--- config.mk ---
export PLATFORM = ihp-sg13g2
export DESIGN_NAME = ram_rw_check_flat
export DESIGN_NICKNAME = d
export VERILOG_FILES = /design/src/rtl/ram_rw_check_if.sv /design/src/rtl/ram_rw_check.sv /design/src/flat_wrapper.sv
export SDC_FILE = /design/constraint.sdc
export NUM_CORES = 1
export LEC_CHECK = 0
export BUFFER_PORTS_ARGS = -buffer_cell sg13g2_buf_2
export CORE_ASPECT_RATIO = 1.25
export CORE_MARGIN = 20
export CORE_UTILIZATION = 30
export CTS_CLUSTER_SIZE = 5
export DETAILED_ROUTE_END_ITERATION = 7
export HOLD_SLACK_MARGIN = 0.06
export PLACE_DENSITY_LB_ADDON = 0.25
export RECOVER_POWER = 100
export SLEW_MARGIN = 20
export SYNTH_ARGS = -nofsm -noshare
export SYNTH_HDL_FRONTEND = slang
export SYNTH_SLANG_ARGS = --single-unit
--- constraint.sdc ---
create_clock -name sys_clk -period 3.9 [get_ports sys_clk]
set_input_delay 0.78 -clock sys_clk [delete_from_list [all_inputs] [get_ports sys_clk]]
set_output_delay 0.78 -clock sys_clk [all_outputs]
set_load 0.05 [all_outputs]
--- src/rtl/ram_rw_check_if.sv ---
`default_nettype none
// ============================================================================
// Module   : ram_rw_check_if
// Brief    : Single-port synchronous RAM bus between the self-test engine and RAM.
// Revision : 1.0 - initial release
// ============================================================================
interface ram_rw_check_if #(
    parameter int DATA_W = 8,
    parameter int ADDR_W = 5
) ();
    logic              ram_en;
    logic              ram_we;
    logic [ADDR_W-1:0] ram_addr;
    logic [DATA_W-1:0] ram_wr_data;
    logic [DATA_W-1:0] ram_rd_data;

    modport master (
        output ram_en,
        output ram_we,
        output ram_addr,
        output ram_wr_data,
        input  ram_rd_data
    );

    modport slave (
        input  ram_en,
        input  ram_we,
        input  ram_addr,
        input  ram_wr_data,
        output ram_rd_data
    );
endinterface
`default_nettype wire

--- src/rtl/ram_rw_check.sv ---
`default_nettype none
// ============================================================================
// Module   : ram_rw_check
// Brief    : RAM write/read-back self-test engine with error count and status.
// Revision : 1.0 - initial release
// ============================================================================
module ram_rw_check #(
    parameter int DATA_W = 8,
    parameter int ADDR_W = 5,
    parameter int DEPTH  = 32,
    parameter int RD_LAT = 1,
    parameter int ERR_W  = 16
) (
    input  wire                sys_clk,
    input  wire                sys_rst_n,
    input  wire                start,
    input  wire                loop_en,
    ram_rw_check_if.master     ram,
    output logic               busy,
    output logic               done,
    output logic               pass,
    output logic [ERR_W-1:0]   err_cnt,
    output logic [ADDR_W-1:0]  first_err_addr,
    output logic [15:0]        pass_cnt
);

    typedef enum logic [2:0] {
        S_IDLE  = 3'd0,
        S_WRITE = 3'd1,
        S_READ  = 3'd2,
        S_DRAIN = 3'd3,
        S_DONE  = 3'd4
    } state_t;

    localparam logic [ADDR_W-1:0] c_last_addr  = ADDR_W'(DEPTH - 1);
    localparam logic [1:0]        c_drain_last = 2'(RD_LAT - 1);
    localparam logic [ERR_W-1:0]  c_err_max    = '1;

    state_t              state_q, state_d;
    logic                ram_en_q, ram_en_d;
    logic                ram_we_q, ram_we_d;
    logic [ADDR_W-1:0]   ram_addr_q, ram_addr_d;
    logic [DATA_W-1:0]   ram_wr_data_q, ram_wr_data_d;
    logic                busy_q, busy_d;
    logic                done_q, done_d;
    logic                pass_q, pass_d;
    logic [ERR_W-1:0]    err_cnt_q, err_cnt_d;
    logic [ADDR_W-1:0]   first_err_addr_q, first_err_addr_d;
    logic [15:0]         pass_cnt_q, pass_cnt_d;
    logic [DATA_W-1:0]   offset_q, offset_d;
    logic [1:0]          drain_cnt_q, drain_cnt_d;

    // Read-compare pipeline: stage RD_LAT-1 lines up with ram_rd_data.
    logic                pipe_vld_q  [RD_LAT];
    logic                pipe_vld_d  [RD_LAT];
    logic [ADDR_W-1:0]   pipe_addr_q [RD_LAT];
    logic [ADDR_W-1:0]   pipe_addr_d [RD_LAT];
    logic [DATA_W-1:0]   pipe_exp_q  [RD_LAT];
    logic [DATA_W-1:0]   pipe_exp_d  [RD_LAT];

    logic                w_mismatch;

    always_comb begin
        pipe_vld_d[0]  = ram_en_q & ~ram_we_q;
        pipe_addr_d[0] = ram_addr_q;
        pipe_exp_d[0]  = DATA_W'(ram_addr_q) + offset_q;
        for (int i = 1; i < RD_LAT; i++) begin
            pipe_vld_d[i]  = pipe_vld_q[i-1];
            pipe_addr_d[i] = pipe_addr_q[i-1];
            pipe_exp_d[i]  = pipe_exp_q[i-1];
        end
    end

    assign w_mismatch = pipe_vld_q[RD_LAT-1] &&
                        (ram.ram_rd_data != pipe_exp_q[RD_LAT-1]);

    always_comb begin
        state_d          = state_q;
        ram_en_d         = 1'b0;
        ram_we_d         = 1'b0;
        ram_addr_d       = '0;
        ram_wr_data_d    = '0;
        done_d           = 1'b0;
        pass_d           = pass_q;
        pass_cnt_d       = pass_cnt_q;
        offset_d         = offset_q;
        drain_cnt_d      = '0;
        err_cnt_d        = err_cnt_q;
        first_err_addr_d = first_err_addr_q;

        if (w_mismatch) begin
            if (err_cnt_q != c_err_max) begin
                err_cnt_d = err_cnt_q + ERR_W'(1);
            end
            if (err_cnt_q == '0) begin
                first_err_addr_d = pipe_addr_q[RD_LAT-1];
            end
        end

        unique case (state_q)
            S_IDLE: begin
                if (start) begin
                    state_d          = S_WRITE;
                    ram_en_d         = 1'b1;
                    ram_we_d         = 1'b1;
                    offset_d         = DATA_W'(pass_cnt_q);
                    err_cnt_d        = '0;
                    first_err_addr_d = '0;
                end
            end
            S_WRITE: begin
                ram_en_d = 1'b1;
                if (ram_addr_q == c_last_addr) begin
                    state_d = S_READ;
                end else begin
                    ram_we_d   = 1'b1;
                    ram_addr_d = ram_addr_q + ADDR_W'(1);
                end
            end
            S_READ: begin
                if (ram_addr_q == c_last_addr) begin
                    state_d = S_DRAIN;
                end else begin
                    ram_en_d   = 1'b1;
                    ram_addr_d = ram_addr_q + ADDR_W'(1);
                end
            end
            S_DRAIN: begin
                if (drain_cnt_q == c_drain_last) begin
                    state_d    = S_DONE;
                    done_d     = 1'b1;
                    pass_cnt_d = pass_cnt_q + 16'd1;
                    // Use the next count so the final compare is included.
                    pass_d     = (err_cnt_d == '0);
                end else begin
                    drain_cnt_d = drain_cnt_q + 2'd1;
                end
            end
            S_DONE: begin
                if (loop_en) begin
                    state_d          = S_WRITE;
                    ram_en_d         = 1'b1;
                    ram_we_d         = 1'b1;
                    offset_d         = DATA_W'(pass_cnt_q);
                    err_cnt_d        = '0;
                    first_err_addr_d = '0;
                end else begin
                    state_d = S_IDLE;
                end
            end
            default: begin
                state_d = S_IDLE;
            end
        endcase

        if (ram_we_d) begin
            ram_wr_data_d = DATA_W'(ram_addr_d) + offset_d;
        end
        busy_d = (state_d != S_IDLE);
    end

    always_ff @(posedge sys_clk or negedge sys_rst_n) begin
        if (!sys_rst_n) begin
            state_q          <= S_IDLE;
            ram_en_q         <= 1'b0;
            ram_we_q         <= 1'b0;
            ram_addr_q       <= '0;
            ram_wr_data_q    <= '0;
            busy_q           <= 1'b0;
            done_q           <= 1'b0;
            pass_q           <= 1'b0;
            err_cnt_q        <= '0;
            first_err_addr_q <= '0;
            pass_cnt_q       <= '0;
            offset_q         <= '0;
            drain_cnt_q      <= '0;
            for (int i = 0; i < RD_LAT; i++) begin
                pipe_vld_q[i]  <= 1'b0;
                pipe_addr_q[i] <= '0;
                pipe_exp_q[i]  <= '0;
            end
        end else begin
            state_q          <= state_d;
            ram_en_q         <= ram_en_d;
            ram_we_q         <= ram_we_d;
            ram_addr_q       <= ram_addr_d;
            ram_wr_data_q    <= ram_wr_data_d;
            busy_q           <= busy_d;
            done_q           <= done_d;
            pass_q           <= pass_d;
            err_cnt_q        <= err_cnt_d;
            first_err_addr_q <= first_err_addr_d;
            pass_cnt_q       <= pass_cnt_d;
            offset_q         <= offset_d;
            drain_cnt_q      <= drain_cnt_d;
            for (int i = 0; i < RD_LAT; i++) begin
                pipe_vld_q[i]  <= pipe_vld_d[i];
                pipe_addr_q[i] <= pipe_addr_d[i];
                pipe_exp_q[i]  <= pipe_exp_d[i];
            end
        end
    end

    assign ram.ram_en      = ram_en_q;
    assign ram.ram_we      = ram_we_q;
    assign ram.ram_addr    = ram_addr_q;
    assign ram.ram_wr_data = ram_wr_data_q;
    assign busy            = busy_q;
    assign done            = done_q;
    assign pass            = pass_q;
    assign err_cnt         = err_cnt_q;
    assign first_err_addr  = first_err_addr_q;
    assign pass_cnt        = pass_cnt_q;

endmodule
`default_nettype wire

--- src/flat_wrapper.sv ---
// flat-port wrapper written by rule: the top's interface ports become plain ports
module ram_rw_check_flat 
#(
    parameter int DATA_W = 8,
    parameter int ADDR_W = 5,
    parameter int DEPTH  = 32,
    parameter int RD_LAT = 1,
    parameter int ERR_W  = 16
)
  (sys_clk, sys_rst_n, start, loop_en, busy, done, pass, err_cnt, first_err_addr, pass_cnt, ram_ram_en, ram_ram_we, ram_ram_addr, ram_ram_wr_data, ram_ram_rd_data);
  ram_rw_check_if #(.DATA_W(DATA_W), .ADDR_W(ADDR_W)) ram_i ();
  input  wire sys_clk;
  input  wire sys_rst_n;
  input  wire start;
  input  wire loop_en;
  output logic busy;
  output logic done;
  output logic pass;
  output logic [ERR_W-1:0] err_cnt;
  output logic [ADDR_W-1:0] first_err_addr;
  output logic [15:0] pass_cnt;
  output wire logic [$bits(ram_i.ram_en)-1:0] ram_ram_en;
  output wire logic [$bits(ram_i.ram_we)-1:0] ram_ram_we;
  output wire logic [$bits(ram_i.ram_addr)-1:0] ram_ram_addr;
  output wire logic [$bits(ram_i.ram_wr_data)-1:0] ram_ram_wr_data;
  input wire logic [$bits(ram_i.ram_rd_data)-1:0] ram_ram_rd_data;
  assign ram_ram_en = ram_i.ram_en;
  assign ram_ram_we = ram_i.ram_we;
  assign ram_ram_addr = ram_i.ram_addr;
  assign ram_ram_wr_data = ram_i.ram_wr_data;
  assign ram_i.ram_rd_data = ram_ram_rd_data;
  ram_rw_check #(.DATA_W(DATA_W), .ADDR_W(ADDR_W), .DEPTH(DEPTH), .RD_LAT(RD_LAT), .ERR_W(ERR_W)) u_core (.sys_clk(sys_clk), .sys_rst_n(sys_rst_n), .start(start), .loop_en(loop_en), .ram(ram_i), .busy(busy), .done(done), .pass(pass), .err_cnt(err_cnt), .first_err_addr(first_err_addr), .pass_cnt(pass_cnt));
endmodule
# Yosys cells after proc, flatten, opt, wreduce, memory -nomap -nowiden
# Cells that the tools add are included.
# W data, S select, Z words.
word_totals:
  ff_bits: 82
  out_inout_bits: 55
  input_bits: 12
  word_cells: 70
op_classes:
  bitwise: 2
  reduce_logical: 8
  eq_ne: 7
  n_mux: 31
  n_addsub: 6
ops:
  columns: ["op", "n"]
  rows:
  - ["$mux W16", 4]
  - ["$add A16 B1 Y16 const B", 2]
  - ["$logic_not A16 Y1", 2]
  - ["$pmux W16 S2", 1]
  - ["$mux W5", 6]
  - ["$mux W8", 3]
  - ["$add A5 B8 Y8", 2]
  - ["$ne A16 B16 Y1 const B", 1]
  - ["$pmux W8 S2", 1]
  - ["$pmux W3 S5", 1]
  - ["$mux W3", 4]
  - ["$pmux W5 S2", 1]
  - ["$ne A8 B8 Y1", 1]
  - ["$eq A3 B2 Y1 const B", 2]
  - ["$mux W1", 6]
  - ["$add A5 B1 Y5 const B", 1]
  - ["$eq A5 B5 Y1 const B", 1]
  - ["$mux W2", 2]
  - ["$pmux W1 S4", 1]
  - ["$eq A3 B1 Y1 const B", 1]
  - ["$eq A3 B3 Y1 const B", 1]
  - ["$logic_not A3 Y1", 1]
  - ["$pmux W1 S3", 1]
  - ["$reduce_bool A3 Y1", 1]
  - ["other kinds (7)", 7]

# Longest topological paths before layout
depth:
  depth_word: 5
  mapped_depth: 9
  mapped_depth_nobuf: 8

# Worst setup path before layout
# Ideal clock, no wire load.
synth_timing:
  path_kind: "input to register"
  start: "input loop_en"
  end: "register u_core.ram_wr_data_q[7], in the netlist u_core.ram.ram_wr_data[7]"
  path_slack_ns: 1.932
  path_stages: 8
  t_required_ns: 3.769
  arrival_ns: 1.837
  setup_ns: 0.131
  path_buffers: 0
  path_cell_list: "mux2_1 -> nand2_2 -> a21oi_2 -> inv_2 -> or3_1 -> a221oi_1 -> or3_1 -> a21oi_1"
synth_between:
  elab_chain_len: 4
  elab_cells_between_ends: 6
  cone_classes: "1 x add/sub; 5 x mux"
synth_rtl:
  columns: ["item", "line_no", "rtl"]
  rows:
  - ["start: declaration", "flat_wrapper.sv:15", "input wire loop_en;"]
  - ["$mux W8", "ram_rw_check.sv:140", "if (loop_en) begin"]
  - ["$pmux W8 S2", "ram_rw_check.sv:100", "unique case (state_q)"]
  - ["net u_core.offset_d[3]", "ram_rw_check.sv:50", "logic [DATA_W-1:0] offset_q, offset_d;"]
  - ["$add A5 B8 Y8", "ram_rw_check.sv:157", "ram_wr_data_d = DATA_W'(ram_addr_d) + offset_d;"]
  - ["$mux W8", "ram_rw_check.sv:156", "if (ram_we_d) begin"]
  - ["net u_core.ram_wr_data_d[7]", "ram_rw_check.sv:43", "logic [DATA_W-1:0] ram_wr_data_q, ram_wr_data_d;"]
  - ["end signal: assignment", "ram_rw_check.sv:187", "ram_wr_data_q <= ram_wr_data_d;"]
  - ["end: declaration", "ram_rw_check.sv:43", null]
# The timed path passes the listed nets, and every way through them passes these cells.
# A chain may end at the register's enable or synchronous reset.

# Worst setup path in the final report
layout_timing:
  start: "input start"
  end: "register u_core.ram_wr_data_q[7], in the netlist u_core.ram.ram_wr_data[7]"
layout_between:
  elab_chain_len: 4
  elab_cells_between_ends: 6
  cone_classes: "1 x add/sub; 5 x mux"
layout_rtl:
  columns: ["item", "line_no", "rtl"]
  rows:
  - ["start: declaration", "flat_wrapper.sv:14", "input wire start;"]
  - ["$mux W8", "ram_rw_check.sv:102", "if (start) begin"]
  - ["$pmux W8 S2", "ram_rw_check.sv:100", null]
  - ["$add A5 B8 Y8", "ram_rw_check.sv:157", null]
  - ["$mux W8 (*)", "ram_rw_check.sv:156", null]
  - ["net u_core.ram_wr_data_d[7]", "ram_rw_check.sv:43", null]
# Mark *: on every way through the listed nets, which the timed path passes. The rest lies on a longest branch.

==> impl_metrics.py <==
metrics = {
    "floorplan": {
        "die_w_um": 178,
        "tap_cells": 0,
        "die_h_um": 212,
        "row_count": 44,
        "io_pins": 67,
        "initial_utilization_pct": 31.2,
        "coreArea_um2": 22800,
        "dieArea_um2": 37700,
    },
    "placement": {
        "dpl.hpwl_mm": 10.8,
        "numPortBuffers": 66,
        "dpl.cell_count": 454,
        "gp_congestion": 0.490,
    },
    "global_routing": {
        "grt_pass1_wl_mm": 21.2,
        "grt_max_degree": 17,
        "grt_usage_pct": 5.08,
        "antenna_found_initial": 0,
        "grt_pass1_vias": 3115,
        "overflow": 0,
    },
    "critical_path": {
        "crit_slowest_cell": "a221oi_1",
        "startpoint": "start",
        "crit_arrival_ns": 2.27,
        "ff2ff_path_depth": 7,
        "cpMostUsedCell": "a21oi_1",
        "cp_max_fo": 7,
        "setup.worst_path.end_class": "flip-flop",
        "slowest_delay_ns": 0.38,
        "r2r_start": "u_core.state_q[0]",
        "cp.required_ns": 4.05,
        "critPathCapture": "u_core.ram.ram_wr_data[7]",
        "crit_chain": "buf_1, mux2_1, nand2_1, a22oi_1, a21oi_1, a221oi_1, or3_1, a21oi_1",
        "r2r-end": "u_core.pass_cnt[14]",
        "worstSetupPathType": "input port to flip-flop",
        "cp-start-kind": "input port",
        "reg2reg_slack_ns": 1.79,
    },
    "clocking": {
        "cts.sinks": 81,
        "clk_pin_slew_ns": 0.03,
        "cts_resized": 0,
        "numCtsBuffers": 17,
        "clk_root_buffer_cell": "buf_8",
        "ctsHoldBuffers": 0,
        "cts_tree": "built",
        "postCtsSetupBuffers": 0,
        "htreeDepth": 4,
        "cts_buffer_depth": 2,
        "worstSkewPairLatency_ns": 0.29,
    },
    "yosys": {
        "synthesis.nets": 388,
        "synth.distinct_cells": 33,
        "ys_ff_latch": 81,
        "ys.flop_type": "dfrbpq_1",
        "ys_warn_count": 1,
        "synth-xor-area-share_pct": 11.4,
        "ys_seq_area_share_pct": 55.8,
        "avgSynthCellArea_um2": 18.9,
        "synth_compound_area_share_pct": 8.82,
        "yosys.area_share.simple_pct": 17.5,
        "synth_cells": 376,
        "syn_area_um2": 7120,
        "synth_comb_area_leader": "simple AND/OR/NAND/NOR gates",
        "yosys-mux-area-fraction_pct": 2.80,
    },
    "final_layout": {
        "n_antenna_cell": 0,
        "final_nets": 485,
        "area_growth_pct": 18.4,
        "mostFrequentLayoutCells": "82 x buf_1, 81 x dfrbpq_1, 43 x xnor2_1",
        "finalNonFillerCells": 486,
        "drive_gt1_share_pct": 5.76,
        "layout_commonest_cell": "buf_1",
    },
    "timing": {
        "finalSetupViolations": 0,
        "finalCritPeriodShare_pct": 54.2,
        "hold_viol": 0,
        "relSlewSlack_pct": 79.9,
        "fin_tns_setup_ns": 0,
        "drv_fanout": 1,
        "tightest_slew_ns": 0.504,
        "finClkSkew_ns": 0.00592,
        "clock.fmax_mhz": 473,
        "fin_crit_ns": 2.11,
        "rsz0062_at_grt": "no",
        "drv_slew": 0,
    },
    "run": {
        "maxCapViolCount": 0,
    },
    "routing": {
        "wl_per_cell_um": 28.1,
        "antenna_left": 0,
        "num_vias": 2876,
        "viasPerCell": 5.92,
        "drc": 0,
        "drt_iter0_markers": 87,
        "drt-total-wl_mm": 13.7,
        "firstDrtPassIters": 4,
    },
    "power_and_ir_drop": {
        "ir_drop_mv": 3.79,
        "p_leak_nw": 937,
        "cellPowerDensity_nw_per_um2": 257,
    },
    "min_path": {
        "hp-class": "flip-flop to flip-flop",
        "min_from": "u_core.ram.ram_we",
    },
    "status": {
        "status": "finished, violations left",
        "violations": "max-fanout violations",
    },
}
==> cells by family (layout without fill, tap and decap cells) <==
group / count (synthesis) / in the layout
simple gates: 136 / 136
flops: 81 / 81
compound gates: 61 / 61
xor+xnor: 56 / 56
buf+inv: 31 / 141
mux: 11 / 11
==> worst max-delay path: cells and delay by family <==
| family | cells | cell delay [ns] |
|---|---|---|
| AO/OA/AOI/OAI | 4 | 0.82 |
| buffers and inverters | 1 | 0.05 |
| multiplexers | 1 | 0.20 |
| AND/OR/NAND/NOR | 2 | 0.41 |
==> sequential cells by signal (all words and copies together) (netlist names) <==
signal / cells
u_core.busy: 1
u_core.done: 1
u_core.drain_cnt_q: 2
u_core.err_cnt: 16
u_core.first_err_addr: 5
u_core.offset_q: 8
u_core.pass: 1
u_core.pass_cnt: 16
u_core.pipe_addr_q: 5
u_core.pipe_exp_q: 8
u_core.pipe_vld_q: 1
u_core.ram.ram_addr: 5
u_core.ram.ram_en: 1
u_core.ram.ram_we: 1
u_core.ram.ram_wr_data: 8
u_core.state_q: 2
==> how the worst min path moves through the flow <==
stage                                 to  slack, ns  cells after the start
floorplan           u_core.pipe_exp_q[7]       0.26                      1
global placement    u_core.pipe_exp_q[7]       0.26                      1
detailed placement  u_core.pipe_exp_q[7]       0.27                      1
CTS                 u_core.pipe_exp_q[7]       0.27                      1
global route        u_core.pipe_exp_q[5]       0.28                      1
finish                 u_core.pipe_vld_q       0.26                      1
==> cell type report <==
cell class              count  area (µm²)
fillers                  1480       14400
flip-flops and latches     81        3970
multi-input cells         264        2860
clock buffers              17         749
repair buffers             90         668
inverters                  19         105
clock inverters            15        81.6
==> routing by layer <==
metal	GRT usage, %	wire length (µm)	share of wire [%]	vias to the layer above
Metal4	0	97	0.71	0
Metal3	8.11	5990	44	22
Metal1	-	-	-	1556
Metal5	0	0	0	-
Metal2	12.7	7570	55	1298
==> cell usage after synthesis (9+ instances only) <==
cell       n  area, µm²
mux2_1    11        200
dfrbpq_1  81       3970
buf_1      9       65.3
nand2_1   21        152
xnor2_1   43        624
nand3_1   12        109
nor2_1    29        210
o21ai_1   18        163
and2_1    19        172
a21oi_1   26        236
xor2_1    13        189
inv_1     18       98.0
nand4_1   10        109
==> power by group <==
group,switching (W),internal (W)
clock,0.000275,0.000625
combinational,0.0000723,0.0000344
sequential,0.0000221,0.00114
total,0.000369,0.00179
==> metrics by stage <==
stage	utilization (%)	hold WS (ns)	setup slack [ns]	total power [W]	cell area, µm²
6_report	36.9	0.258	1.79	0.00216	8430
4_1_cts	37.5	0.273	1.86	0.00219	8560
3_5_place_dp	33.9	0.268	1.55	0.00128	7730
2_1_floorplan	-	0.256	1.93	0.00123	7120
3_3_place_gp	33.9	0.263	1.55	0.00128	7730
5_1_grt	36.9	0.285	1.58	0.00223	8430
No activity file was read; power rests on OpenSTA's default activity.
